`config.mk`:
```
export PLATFORM = asap7
export DESIGN_NAME = mem_stage
export DESIGN_NICKNAME = d
export VERILOG_FILES = /design/src/rtl/mem_stage.sv
export SDC_FILE = /design/constraint.sdc
export NUM_CORES = 1
export LEC_CHECK = 0
export ABC_AREA = 1
export ABC_CLOCK_PERIOD_IN_PS = 250
export BUFFER_PORTS_ARGS = -buffer_cell BUFx4_ASAP7_75t_R
export CAP_MARGIN = 10
export CORE_MARGIN = 1
export CORE_UTILIZATION = 56
export CORNER = BC
export CTS_CLUSTER_SIZE = 16
export DETAILED_ROUTE_END_ITERATION = 8
export PLACE_DENSITY_LB_ADDON = 0.25
export SYNTH_ARGS = -nofsm -noshare
export SYNTH_HDL_FRONTEND = slang
export SYNTH_SLANG_ARGS = --single-unit
```
`constraint.sdc`:
```
# times in ps, capacitances in fF
create_clock -name clk -period 250 [get_ports clk]
set_input_delay 25 -clock clk [delete_from_list [all_inputs] [get_ports clk]]
set_output_delay 25 -clock clk [all_outputs]
set_load 1 [all_outputs]
```
`src/rtl/mem_stage.sv`:
```
// mem_stage: memory-access stage of the 32-bit LoongArch pipeline.
// Issues loads and stores to the data memory over a req/ready handshake.
// It aligns store data to the byte lanes and extends load data. While an
// access is outstanding it holds the upstream stage with MEM_stall. Its
// results are registered toward writeback.
//
// Ports:
//   clk, rst                 clock, synchronous active-high reset
//   MEM_*_in                 instruction from the EX/MEM register
//   dmem_req/we/addr/wstrb/wdata, dmem_ready/rdata
//                            data-memory handshake
//   MEM_stall                upstream hold
//   MEM_WB_*_out             registered results toward writeback
//
// state | meaning
// ------+-----------------------------------------------------------
// IDLE  | accepting; non-mem and misaligned ops finish in one cycle
// BUSY  | access outstanding, request held until dmem_ready

`ifndef PC_RST
`define PC_RST 32'h1c00_0000
`endif

module mem_stage #(
    parameter int AW = 32,
    parameter int DW = 32
) (
    input  logic          clk,
    input  logic          rst,
    input  logic          MEM_valid_in,
    input  logic [31:0]   MEM_PC_in,
    input  logic [31:0]   MEM_inst_in,
    input  logic [3:0]    MEM_op_in,
    input  logic [31:0]   MEM_ALU_res_in,
    input  logic [DW-1:0] MEM_st_data_in,
    input  logic [4:0]    MEM_rd_in,
    input  logic          MEM_wen_in,
    output logic          dmem_req,
    output logic          dmem_we,
    output logic [AW-1:0] dmem_addr,
    output logic [3:0]    dmem_wstrb,
    output logic [DW-1:0] dmem_wdata,
    input  logic          dmem_ready,
    input  logic [DW-1:0] dmem_rdata,
    output logic          MEM_stall,
    output logic          MEM_WB_valid_out,
    output logic [31:0]   MEM_WB_PC_out,
    output logic [31:0]   MEM_WB_inst_out,
    output logic [4:0]    MEM_WB_rd_out,
    output logic          MEM_WB_wen_out,
    output logic [DW-1:0] MEM_WB_wdata_out,
    output logic          MEM_WB_ale_out
);

    localparam logic [3:0] OP_LDB  = 4'd1;
    localparam logic [3:0] OP_LDH  = 4'd2;
    localparam logic [3:0] OP_LDW  = 4'd3;
    localparam logic [3:0] OP_STB  = 4'd4;
    localparam logic [3:0] OP_STH  = 4'd5;
    localparam logic [3:0] OP_STW  = 4'd6;
    localparam logic [3:0] OP_LDBU = 4'd7;
    localparam logic [3:0] OP_LDHU = 4'd8;

    typedef enum logic {IDLE, BUSY} state_t;

    state_t      state, state_nx;

    logic [3:0]  op_q;
    logic [31:0] addr_q;
    logic [31:0] sdata_q;
    logic [31:0] pc_q;
    logic [31:0] inst_q;
    logic [4:0]  rd_q;
    logic        wen_q;

    logic        in_mem;
    logic        in_misal;
    logic        accept;
    logic [1:0]  off;
    logic        is_store_q;
    logic [7:0]  byte_sel;
    logic [15:0] half_sel;
    logic [31:0] load_val;

    // Decode of the incoming op
    always_comb begin
        in_mem   = (MEM_op_in >= OP_LDB) && (MEM_op_in <= OP_LDHU);
        in_misal = 1'b0;
        case (MEM_op_in)
            OP_LDH, OP_STH, OP_LDHU: in_misal = MEM_ALU_res_in[0];
            OP_LDW, OP_STW:          in_misal = |MEM_ALU_res_in[1:0];
            default:                 in_misal = 1'b0;
        endcase
        accept = MEM_valid_in && in_mem && !in_misal;
    end

    always_ff @(posedge clk) begin
        if (rst) state <= IDLE;
        else     state <= state_nx;
    end

    always_comb begin
        state_nx  = state;
        MEM_stall = 1'b0;
        dmem_req  = 1'b0;
        case (state)
            IDLE: begin
                if (accept) begin
                    MEM_stall = 1'b1;
                    state_nx  = BUSY;
                end
            end
            BUSY: begin
                dmem_req  = 1'b1;
                // Release upstream in the completing cycle so it advances
                // on the same edge the result is registered.
                MEM_stall = !dmem_ready;
                if (dmem_ready) state_nx = IDLE;
            end
            default: state_nx = IDLE;
        endcase
    end

    // Store formatting from the latched access
    assign off        = addr_q[1:0];
    assign is_store_q = (op_q == OP_STB) || (op_q == OP_STH) || (op_q == OP_STW);
    assign dmem_addr  = AW'({addr_q[31:2], 2'b00});
    assign dmem_we    = is_store_q;

    always_comb begin
        dmem_wstrb = 4'b0000;
        dmem_wdata = '0;
        case (op_q)
            OP_STB: begin
                dmem_wstrb = 4'b0001 << off;
                dmem_wdata = {4{sdata_q[7:0]}};
            end
            OP_STH: begin
                dmem_wstrb = off[1] ? 4'b1100 : 4'b0011;
                dmem_wdata = {2{sdata_q[15:0]}};
            end
            OP_STW: begin
                dmem_wstrb = 4'b1111;
                dmem_wdata = sdata_q;
            end
            default: begin
                dmem_wstrb = 4'b0000;
                dmem_wdata = '0;
            end
        endcase
    end

    // Load extraction from the returned word
    always_comb begin
        byte_sel = dmem_rdata[{off, 3'b000} +: 8];
        half_sel = off[1] ? dmem_rdata[31:16] : dmem_rdata[15:0];
        case (op_q)
            OP_LDB:  load_val = {{24{byte_sel[7]}}, byte_sel};
            OP_LDBU: load_val = {24'h0, byte_sel};
            OP_LDH:  load_val = {{16{half_sel[15]}}, half_sel};
            OP_LDHU: load_val = {16'h0, half_sel};
            OP_LDW:  load_val = dmem_rdata;
            default: load_val = 32'h0;
        endcase
    end

    always_ff @(posedge clk) begin
        if (rst) begin
            op_q             <= 4'd0;
            addr_q           <= 32'h0;
            sdata_q          <= 32'h0;
            pc_q             <= 32'h0;
            inst_q           <= 32'h0;
            rd_q             <= 5'd0;
            wen_q            <= 1'b0;
            MEM_WB_valid_out <= 1'b0;
            MEM_WB_PC_out    <= `PC_RST;
            MEM_WB_inst_out  <= 32'h0;
            MEM_WB_rd_out    <= 5'd0;
            MEM_WB_wen_out   <= 1'b0;
            MEM_WB_wdata_out <= '0;
            MEM_WB_ale_out   <= 1'b0;
        end else begin
            case (state)
                IDLE: begin
                    if (!MEM_valid_in) begin
                        MEM_WB_valid_out <= 1'b0;
                        MEM_WB_wen_out   <= 1'b0;
                    end else if (!in_mem || in_misal) begin
                        MEM_WB_valid_out <= 1'b1;
                        MEM_WB_PC_out    <= MEM_PC_in;
                        MEM_WB_inst_out  <= MEM_inst_in;
                        MEM_WB_rd_out    <= MEM_rd_in;
                        MEM_WB_wen_out   <= in_mem ? 1'b0 : MEM_wen_in;
                        MEM_WB_wdata_out <= MEM_ALU_res_in;
                        MEM_WB_ale_out   <= in_mem;
                    end else begin
                        op_q             <= MEM_op_in;
                        addr_q           <= MEM_ALU_res_in;
                        sdata_q          <= MEM_st_data_in;
                        pc_q             <= MEM_PC_in;
                        inst_q           <= MEM_inst_in;
                        rd_q             <= MEM_rd_in;
                        wen_q            <= MEM_wen_in;
                        MEM_WB_valid_out <= 1'b0;
                        MEM_WB_wen_out   <= 1'b0;
                    end
                end
                BUSY: begin
                    if (dmem_ready) begin
                        MEM_WB_valid_out <= 1'b1;
                        MEM_WB_PC_out    <= pc_q;
                        MEM_WB_inst_out  <= inst_q;
                        MEM_WB_rd_out    <= rd_q;
                        MEM_WB_wen_out   <= is_store_q ? 1'b0 : wen_q;
                        MEM_WB_wdata_out <= is_store_q ? 32'h0 : load_val;
                        MEM_WB_ale_out   <= 1'b0;
                    end else begin
                        MEM_WB_valid_out <= 1'b0;
                        MEM_WB_wen_out   <= 1'b0;
                    end
                end
                default: begin
                    MEM_WB_valid_out <= 1'b0;
                    MEM_WB_wen_out   <= 1'b0;
                end
            endcase
        end
    end

endmodule

```
==> key figures, run 1 <==
GRT
  – Grt total ovfl: 0
  – Vias in the first global route: 18,133
  – First-pass GRT wire length: 9060 um
  – Largest net degree at the start of global routing: 139
  – GRT Resource Usage Total: 0.141

Status
  – Outcome: finished, violations left
  – Violated checks: max-slew violations, negative setup slack

Critical path
  – CP max-delay cell: AO21x1
  – Crit path launch: state
  – Critical path capture point type: flip-flop
  – CP peak stage delay: 59 ps
  – Critical path arrival: 389 ps
  – CP top delay family: compound AO/OA/AOI/OAI gates
  – WP buf/inv: 3
  – CP Class: reg -> reg
  – Worst endpoint required time: 321 ps
  – Crit-path cells: BUFx6f > BUFx3 > BUFx24 > AO21x1 > NAND2x1 > AOI21x1
  – Worst r2r src: state
  – CP startpoint kind: flip-flop
  – Max FO, Critical Path: 138

Place
  – Buffers on Ports: 346
  – Detailed placer's ending HPWL: 3760 um
  – Placed inst area: 262 sq um
  – RD Place Congestion: 0.574
  – Dpl ws: 18.0 ps

Clock tree
  – CTS tree: built
  – Clock sinks: 243
  – Total CTS buffers: 29
  – Clk root buf: BUFx4
  – Clock Tree Buf Depth: 3
  – Worst-Skew Late Latency: 77 ps
  – Clock-pin slew of the registers on the worst-case setup and hold paths: 13 ps
  – H-tree depth: 1

Floorplan
  – Die ar.: 493 sq um
  – I/O pins: 349
  – Die span in x: 22.2 um
  – Core area: 402 sq um
  – Chip height: 22.2 um
  – Initial Utilization: 0.569
  – Rows: 74

Power
  – Worst vdd ir: 4860 uV
  – Power Density: 13,900 nW/um^2
  – Leak: 0.203 uW
  – Overall Power: 4250 uW

Synth
  – Synthesized area: 229 sq um
  – Async set or reset register ratio after synthesis: 0
  – Syn_area_per_cell: 0.122 sq um
  – Register bit total from synthesis: 243
  – Synth cell types: 25
  – Warnings, synthesis: 1
  – Seq/Total Area, Yosys: 0.310
  – Main synth FF type: DFFHQNx1
  – Syn Inst Count: 1,869

Timing
  – RSZ-0062 raised after global routing: yes
  – Max Clock Skew: 5.41 ps
  – PnR worst setup slack: -68.5 ps
  – Tightest Pin Transition: 380 ps
  – Pins Over Slew Limit: 55
  – Fin. Hold Viols: 0
  – Achievable Freq: 3.14 GHz
  – Final hold slack: 3.97 ps
  – Period utilisation layout: 1.27
  – Clock period minus worst slack: 319 ps
  – # setup viols final: 94
  – Max-slew headroom: -0.188

Hold path
  – Worst min-delay path category: in -> reg
  – HP Start: dmem_rdata[15]

Detailed routing
  – M3 routed WL: 2940 um
  – Routed M4 length: 717 um
  – Post-route DRC violation count: 0
  – Wire length on M2: 1950 um
  – Routed WL: 5830 um
  – ANT nets after route: 0
  – Drt pass-1 iters: 4
  – Vias: 19,005
  – Vias per inst: 6.82
  – DR iter-0 viols: 221
  – Average routed wire per standard cell: 2.09 um

Cells and area
  – Share of post-route cells with drive strength above 1: 0.414
  – Most common cell after layout, fill and taps aside: BUFx2
  – Most frequent cells in the layout: BUFx2 (484), BUFx4 (319), AOI21x1 (288)
  – Area Growth Syn to Fin: 34.0%
  – Post-layout net count: 2,793
  – Number of diodes: 0
  – Final instance area: 307 sq um
  – FILL cells: 1,832

Run
  – Max_cap viols: 0
## power by group
| group | internal [uW] | switching (uW) |
|---|---|---|
| Combinational | 620 | 774 |
| Clock | 656 | 542 |
| Sequential | 1620 | 41.8 |
## worst paths after layout
check / to / slack, ps / cells past startpoint
min reg2reg: sdata_q[20] / 44 / 3
max reg2reg: MEM_WB_PC_out[21] / -69 / 6
min: MEM_WB_wdata_out[15] / 4 / 7
max: MEM_WB_PC_out[21] / -69 / 6
## worst min-delay path, stage by stage
cell	delay [ps]
BUFx4	16
INVx1	10
OAI21x1	8
NOR2x1	9
AOI21x1	7
NAND2x1	10
AOI21x1	7
## cell usage after synthesis, types with 7 or more instances
library cell  instances  share of area
NAND3x1             139          0.097
INVx1               283          0.054
AO21x1              110          0.042
OA21x2               20         0.0089
DFFHQNx1            243           0.31
NAND2x1             154          0.059
OAI21x1             165          0.084
BUFx3                12         0.0046
BUFx4f               14         0.0071
AND2x2               29          0.011
NOR2x1              148          0.057
AO32x1               14         0.0071
BUFx12f               7         0.0080
BUFx2               149          0.047
AOI21x1             288           0.15
NAND2x2              71          0.045
## what timing repair did
item,CTS,global route
hold endpoints to repair,241,11
pin swaps,13,11
gates cloned,1,1
gates resized for setup,44,10
setup buffers,15,4
endpoints found under the setup margin,39,67
hold buffers,463,11
## sequential cells by signal, indices dropped and copies added (netlist names), 32 cells and up
register and cells:
MEM_WB_wdata_out 32, pc_q 32, addr_q 32, MEM_WB_inst_out 32
MEM_WB_PC_out 32, sdata_q 32, inst_q 32
## cell type report
cell class / count / area (sq um) / area share
clock inverter: 1 / 0.0729 / 0.000238
clock buffer: 48 / 6.75 / 0.0220
inverter: 289 / 12.9 / 0.0419
multi-input combinational: 1152 / 130 / 0.425
tie: 2 / 0.0875 / 0.000285
timing repair buffer: 902 / 81.4 / 0.266
sequential: 243 / 70.9 / 0.231
tap: 148 / 4.32 / 0.0141
## metrics by stage
stage | instances | setup TNS (ps) | util
after floorplan | 1870 | 0 | -
after global placement | 2242 | 0 | 0.650
after detailed placement | 2242 | 0 | 0.650
after CTS | 2770 | -212 | 0.758
after global routing | 2785 | -579 | 0.762
final | 2785 | -2378 | 0.762
## kinds of logic (layout without fill, tap and decap cells)
kind of cell,count (synthesis),in the layout,share of synthesized area
compound gates,598,598,0.290
simple gates,554,554,0.276
buf+inv,473,1240,0.124
flops,243,243,0.310
other cells,1,2,0.000191
## layer usage
layer	share of wire	up-vias	GRT usage
M1	-	7421	-
M2	0.33	10070	0.302
M3	0.50	1258	0.301
M4	0.12	254	0.0470
M5	0.038	2	0.0315
M6	0	0	0
M7	0	-	0
Power figures use the tool's default switching activity.
==> run 2, diff against run 1 <==
- RECOVER_POWER: not set -> 50
==> run 2 against run 1 <==
Effect of this change:
- the run still ends with max-slew violations, negative setup slack unresolved
- combinational power about the same
- clock skew increased by 0.38 ps
- design area decreased by 0.23%
- flip-flop and latch count unchanged
- final cell count unchanged
- hold slack about the same
- power decreased by 0.26%
- critical path type unchanged
==> key figures, run 2 (same netlist as run 1, synthesis figures left out) <==
GRT
  – Largest net degree at the start of global routing: 139 (unchanged)
  – GRT Resource Usage Total: 0.141 (unchanged)
  – Grt total ovfl: 0 (unchanged)
  – Vias in the first global route: 18,133 (unchanged)
  – First-pass GRT wire length: 9060 um (unchanged)

Floorplan
  – Rows: 74 (unchanged)
  – Initial Utilization: 0.569 (unchanged)
  – I/O pins: 349 (unchanged)
  – Die ar.: 493 sq um (unchanged)
  – Chip height: 22.2 um (unchanged)
  – Die span in x: 22.2 um (unchanged)
  – Core area: 402 sq um (unchanged)

Critical path
  – Critical path arrival: 393 ps (was 389 ps)
  – Worst r2r src: state (unchanged)
  – Critical path capture point type: flip-flop (unchanged)
  – Crit path launch: state (unchanged)
  – CP Class: reg -> reg (unchanged)
  – Worst endpoint required time: 321 ps (about the same)
  – Max FO, Critical Path: 138 (unchanged)
  – R2r worst-path depth: 6 (unchanged)
  – CP startpoint kind: flip-flop (unchanged)

Hold path
  – Worst min-delay path category: in -> reg (unchanged)
  – HP Start: dmem_rdata[6] (was dmem_rdata[15])
  – Hold path cells: 6 (was 7)

Timing
  – Max-slew headroom: -0.186 (was -0.188)
  – Final hold slack: 4.00 ps (was 3.97 ps)
  – Achievable Freq: 3.10 GHz (was 3.14 GHz)
  – Clock period minus worst slack: 322 ps (was 319 ps)
  – # setup viols final: 107 (was 94)
  – RSZ-0062 raised after global routing: yes (unchanged)
  – Fin. Hold Viols: 0 (unchanged)
  – Pins Over Slew Limit: 54 (was 55)
  – Period utilisation layout: 1.29 (was 1.27)
  – Max Clock Skew: 5.79 ps (was 5.41 ps)
  – PnR worst setup slack: -72.3 ps (was -68.5 ps)
  – Tightest Pin Transition: 379 ps (was 380 ps)

Cells and area
  – Most frequent cells in the layout: BUFx2 (495), BUFx4 (319), AOI21x1 (288) (was BUFx2 (484), BUFx4 (319), AOI21x1 (288))
  – FILL cells: 1,843 (was 1,832)
  – Post-layout net count: 2,793 (unchanged)
  – Number of diodes: 0 (unchanged)
  – Area Growth Syn to Fin: 33.7% (was 34.0%)
  – Share of post-route cells with drive strength above 1: 0.414 (about the same)
  – Most common cell after layout, fill and taps aside: BUFx2 (unchanged)

Detailed routing
  – Routed WL: 5820 um (was 5830 um)
  – ANT nets after route: 0 (unchanged)
  – Average routed wire per standard cell: 2.09 um (about the same)
  – Vias: 18,987 (was 19,005)
  – DR iter-0 viols: 239 (was 221)
  – Post-route DRC violation count: 0 (unchanged)
  – Drt pass-1 iters: 4 (unchanged)
  – Vias per inst: 6.82 (about the same)
  – Wire length on M2: 1960 um (was 1950 um)
  – Routed M4 length: 718 um (was 717 um)
  – M3 routed WL: 2930 um (was 2940 um)

Power
  – Sw Pwr: 1350 uW (was 1360 uW)
  – Combinational power share: 0.326 (was 0.328)
  – Sequential Power Share: 0.391 (was 0.390)
  – Clock group share of total power: 0.283 (was 0.282)
  – Internal power: 2880 uW (was 2890 uW)
  – Power Density: 13,900 nW/um^2 (about the same)
  – Worst vdd ir: 4930 uV (was 4860 uV)
  – Switching share of power: 0.320 (was 0.319)
  – Leak: 0.202 uW (was 0.203 uW)
  – Overall Power: 4240 uW (was 4250 uW)

Clock tree
  – Total CTS buffers: 29 (unchanged)
  – H-tree depth: 1 (unchanged)
  – Clock-pin slew of the registers on the worst-case setup and hold paths: 14 ps (was 13 ps)
  – Clock Tree Buf Depth: 3 (unchanged)
  – CTS tree: built (unchanged)
  – Clock sinks: 243 (unchanged)
  – Worst-Skew Late Latency: 77 ps (about the same)
  – Clk root buf: BUFx4 (unchanged)

Status
  – Outcome: finished, violations left (unchanged)
  – Violated checks: max-slew violations, negative setup slack (unchanged)

Place
  – Buffers on Ports: 346 (unchanged)
  – RD Place Congestion: 0.574 (unchanged)
  – Detailed placer's ending HPWL: 3760 um (unchanged)

Run
  – Max_cap viols: 0 (unchanged)
run 2: cell count changes in the layout (fill, tap and decap cells not counted):
cell / delta
BUFx6f: -7
NAND3x2: -1
BUFx2: +11
NAND2x2: -1
BUFx4f: +2
NAND3x1: +1
NAND2x1: +1
BUFx3: -6
run 2: stage by stage:
stage                     instances   util  TNS (ps)  area (sq um)  setup slack (ps)
after global placement         2242  0.650         0           262              20.1
after global routing           2785  0.760      -747           306             -21.8
after CTS                      2770  0.758      -212           305             -11.2
after floorplan                1870      -         0           229              39.3
final                          2785  0.760     -3154           306             -72.3
after detailed placement       2242  0.650         0           262              18.0
run 2: timing repair:
item	CTS	global route
gates resized for setup	44	10
setup buffers	15	4
gates cloned	1	1
endpoints found under the hold margin	241	11
pin swaps	13	11
setup endpoints to repair	39	67
hold buffers	463	11
run 2: final cells by class:
type                       count  area [sq um]  share of cell area
clock buffer                  48          6.75              0.0221
clock inverter                 1        0.0729            0.000238
inverter                     289          12.9              0.0420
multi-input combinational   1152           130               0.425
sequential                   243          70.9               0.232
tap                          148          4.32              0.0141
tie                            2        0.0875            0.000286
timing repair buffer         902          80.9               0.265
run 2: metal layers:
metal | part of all wire | track usage | up-vias
M7 | 0 | 0 | -
M6 | 0 | 0 | 0
M5 | 0.038 | 0.0315 | 2
M4 | 0.12 | 0.0470 | 261
M3 | 0.50 | 0.301 | 1266
M2 | 0.34 | 0.302 | 10036
M1 | - | - | 7422
run 2: critical path: stages, from the launching register on:
cell      delay [ps]
DFFHQNx3          50
BUFx2             23
BUFx3             20
BUFx24            22
AO21x1            59
NAND2x1           13
AOI21x1            8
run 2: final timing paths:
path / end / slack (ps)
setup / recovery: MEM_WB_PC_out[21] / -72
hold / removal: MEM_WB_wdata_out[6] / 4
setup reg to reg: MEM_WB_PC_out[21] / -72
hold reg to reg: sdata_q[20] / 44
run 2: power by group through the flow:
stage	logic [uW]	registers, uW	clock network [uW]
after floorplan	890	1700	0
after global placement	1190	1700	0
after detailed placement	1190	1700	0
after CTS	1370	1660	1210
after global routing	1430	1660	1260
final	1380	1660	1200
==> run 3, diff against run 2 <==
- CORE_UTILIZATION: 56 -> 57
- CTS_BUF_LIST: not set -> BUFx16f_ASAP7_75t_R
==> run 3 against run 2 <==
Effect of this change:
- the flow now finishes without violations
- maximum frequency grew 30%
- sequential power is essentially flat
- critical path depth shrank 3
- flip-flop and latch count stayed put
- core utilization decreased by 4.1 points
- power shrank 0.98%
- hold slack got worse by 3.6 ps
- clock skew shrank 1.4 ps
- final cell count fell by 12%
- register-to-register slack improved by 81 ps
- clock power up 6%
- critical path type is now reg -> out
- largest cell class unchanged
==> key figures, run 3 (same netlist as run 1, synthesis figures left out) <==
Cells and area
  – Number of diodes: 0 (unchanged)
  – Share of post-route cells with drive strength above 1: 0.328 (was 0.414)
  – Most common cell after layout, fill and taps aside: BUFx4 (was BUFx2)
  – Area Growth Syn to Fin: 23.7% (was 33.7%)
  – Non-filler instance count after layout: 2,460 (was 2,785)
  – Most frequent cells in the layout: BUFx4 (345), AOI21x1 (288), INVx1 (286) (was BUFx2 (495), BUFx4 (319), AOI21x1 (288))
  – FILL cells: 1,940 (was 1,843)
  – Final Util: 0.719 (was 0.760)
  – Post-layout net count: 2,482 (was 2,793)

Clock tree
  – Clock sinks: 243 (unchanged)
  – Clk root buf: BUFx16f (was BUFx4)
  – CTS tree: built (unchanged)
  – Clock-pin slew of the registers on the worst-case setup and hold paths: 11 ps (was 14 ps)
  – Total CTS buffers: 19 (was 29)
  – Clock Tree Buf Depth: 3 (unchanged)
  – H-tree depth: 1 (unchanged)
  – Worst-Skew Late Latency: 55 ps (was 77 ps)

Timing
  – Clock period minus worst slack: 247 ps (was 322 ps)
  – Period utilisation layout: 0.989 (was 1.29)
  – Fin. Hold Viols: 0 (unchanged)
  – PnR worst setup slack: 2.64 ps (was -72.3 ps)
  – Setup TNS: 0 ps (was -3154 ps)
  – Achievable Freq: 4.04 GHz (was 3.10 GHz)
  – Max-slew headroom: 0.361 (was -0.186)
  – Max Clock Skew: 4.35 ps (was 5.79 ps)
  – Tightest Pin Transition: 204 ps (was 379 ps)
  – Pins Over Slew Limit: 0 (was 54)
  – RSZ-0062 raised after global routing: no (was yes)
  – # setup viols final: 0 (was 107)

Status
  – Outcome: complete, no violations (was finished, violations left)

Power
  – Worst vdd ir: 6030 uV (was 4930 uV)
  – Power Density: 14,800 nW/um^2 (was 13,900 nW/um^2)
  – Leak: 0.181 uW (was 0.202 uW)

GRT
  – First-pass GRT wire length: 8240 um (was 9060 um)
  – Grt total ovfl: 0 (unchanged)
  – Vias in the first global route: 16,340 (was 18,133)
  – GRT Resource Usage Total: 0.129 (was 0.141)
  – Largest net degree at the start of global routing: 83 (was 139)

Detailed routing
  – Routed WL: 5220 um (was 5820 um)
  – Vias per inst: 6.96 (was 6.82)
  – Post-route DRC violation count: 0 (unchanged)
  – DR iter-0 viols: 306 (was 239)
  – Routed M4 length: 627 um (was 718 um)
  – M3 routed WL: 2490 um (was 2930 um)
  – ANT nets after route: 0 (unchanged)
  – Average routed wire per standard cell: 2.12 um (was 2.09 um)
  – Drt pass-1 iters: 4 (unchanged)
  – Vias: 17,122 (was 18,987)
  – Wire length on M2: 1840 um (was 1960 um)

Run
  – Max_cap viols: 0 (unchanged)

Critical path
  – CP top delay family: buffers and inverters (was compound AO/OA/AOI/OAI gates)
  – CP max-delay cell: DFFHQNx1 (was AO21x1)
  – Worst endpoint required time: 225 ps (was 321 ps)
  – WP buf/inv: 3 (unchanged)
  – Critical path arrival: 222 ps (was 393 ps)
  – Worst r2r src: state (unchanged)
  – Crit-path cells: INVx3 > BUFx6f > BUFx4 (was BUFx2 > BUFx3 > BUFx24 > AO21x1 > NAND2x1 > AOI21x1)
  – Critical path capture point type: output port (was flip-flop)
  – Crit path launch: state (unchanged)
  – CP peak stage delay: 59 ps (about the same)
  – Max FO, Critical Path: 54 (was 138)
  – CP Class: reg -> out (was reg -> reg)
  – CP startpoint kind: flip-flop (unchanged)

Hold path
  – HP Start: rst (was dmem_rdata[6])
  – Worst min-delay path category: in -> reg (unchanged)

Place
  – Dpl ws: 19.8 ps (was 18.0 ps)
  – Detailed placer's ending HPWL: 3810 um (was 3760 um)
  – Inst Count DP: 2,247 (was 2,242)
  – RD Place Congestion: 0.579 (was 0.574)
  – Buffers on Ports: 346 (unchanged)

Floorplan
  – Chip height: 22.0 um (was 22.2 um)
  – Rows: 73 (was 74)
  – Die ar.: 485 sq um (was 493 sq um)
  – Core area: 394 sq um (was 402 sq um)
  – Initial Utilization: 0.581 (was 0.569)
  – I/O pins: 349 (unchanged)
  – Die span in x: 22.0 um (was 22.2 um)
run 3: timing repair:
action	CTS	global route
hold buffers	173	0
endpoints found under the setup margin	37	8
pin swaps	0	0
endpoints found under the hold margin	142	0
setup buffers	7	6
gates cloned	1	0
gates resized for setup	10	2
run 3: final timing paths:
| kind | depth (start not counted) | end | slack (ps) |
|---|---|---|---|
| max reg2reg | 5 | MEM_WB_PC_out[20] | 9 |
| max | 3 | dmem_req | 3 |
| min reg2reg | 3 | sdata_q[18] | 44 |
| min | 2 | MEM_WB_inst_out[3] | 0.4 |
run 3: cell type report:
class / count / area [sq um] / share of cell area
multi-input cells: 1152 / 130 / 0.459
well taps: 146 / 4.26 / 0.0150
repair buffers: 601 / 58.3 / 0.206
inverters: 289 / 12.8 / 0.0453
flip-flops and latches: 243 / 70.9 / 0.250
clock buffers: 19 / 6.09 / 0.0215
tie cells: 2 / 0.0875 / 0.000309
clock inverters: 8 / 0.714 / 0.00252
run 3: metal layers:
layer,global-route usage,share of wire
M2,0.285,0.35
M3,0.260,0.48
M4,0.0445,0.12
M5,0.0385,0.050
M6,0,0
M7,0,0
run 3: through the flow:
stage / hold WS [ps] / power [uW] / area [sq um]
global placement: 42.5 / 2900 / 263
CTS: 0.00793 / 4210 / 283
floorplan: 31.5 / 2590 / 229
global route: 0.225 / 4300 / 283
finish: 0.441 / 4200 / 283
detailed placement: 43.2 / 2910 / 263
run 3: power breakdown:
group	switching (uW)	internal, uW
clock network	565	703
logic	733	538
registers	40.9	1620
run 3: worst register-to-register path: cells and delay by family (launching register included):
kind / cells / stage delay, ps
buffers and inverters: 1 / 81
AO/OA/AOI/OAI: 2 / 31
AND/OR/NAND/NOR: 2 / 67
flip-flops: 1 / 59
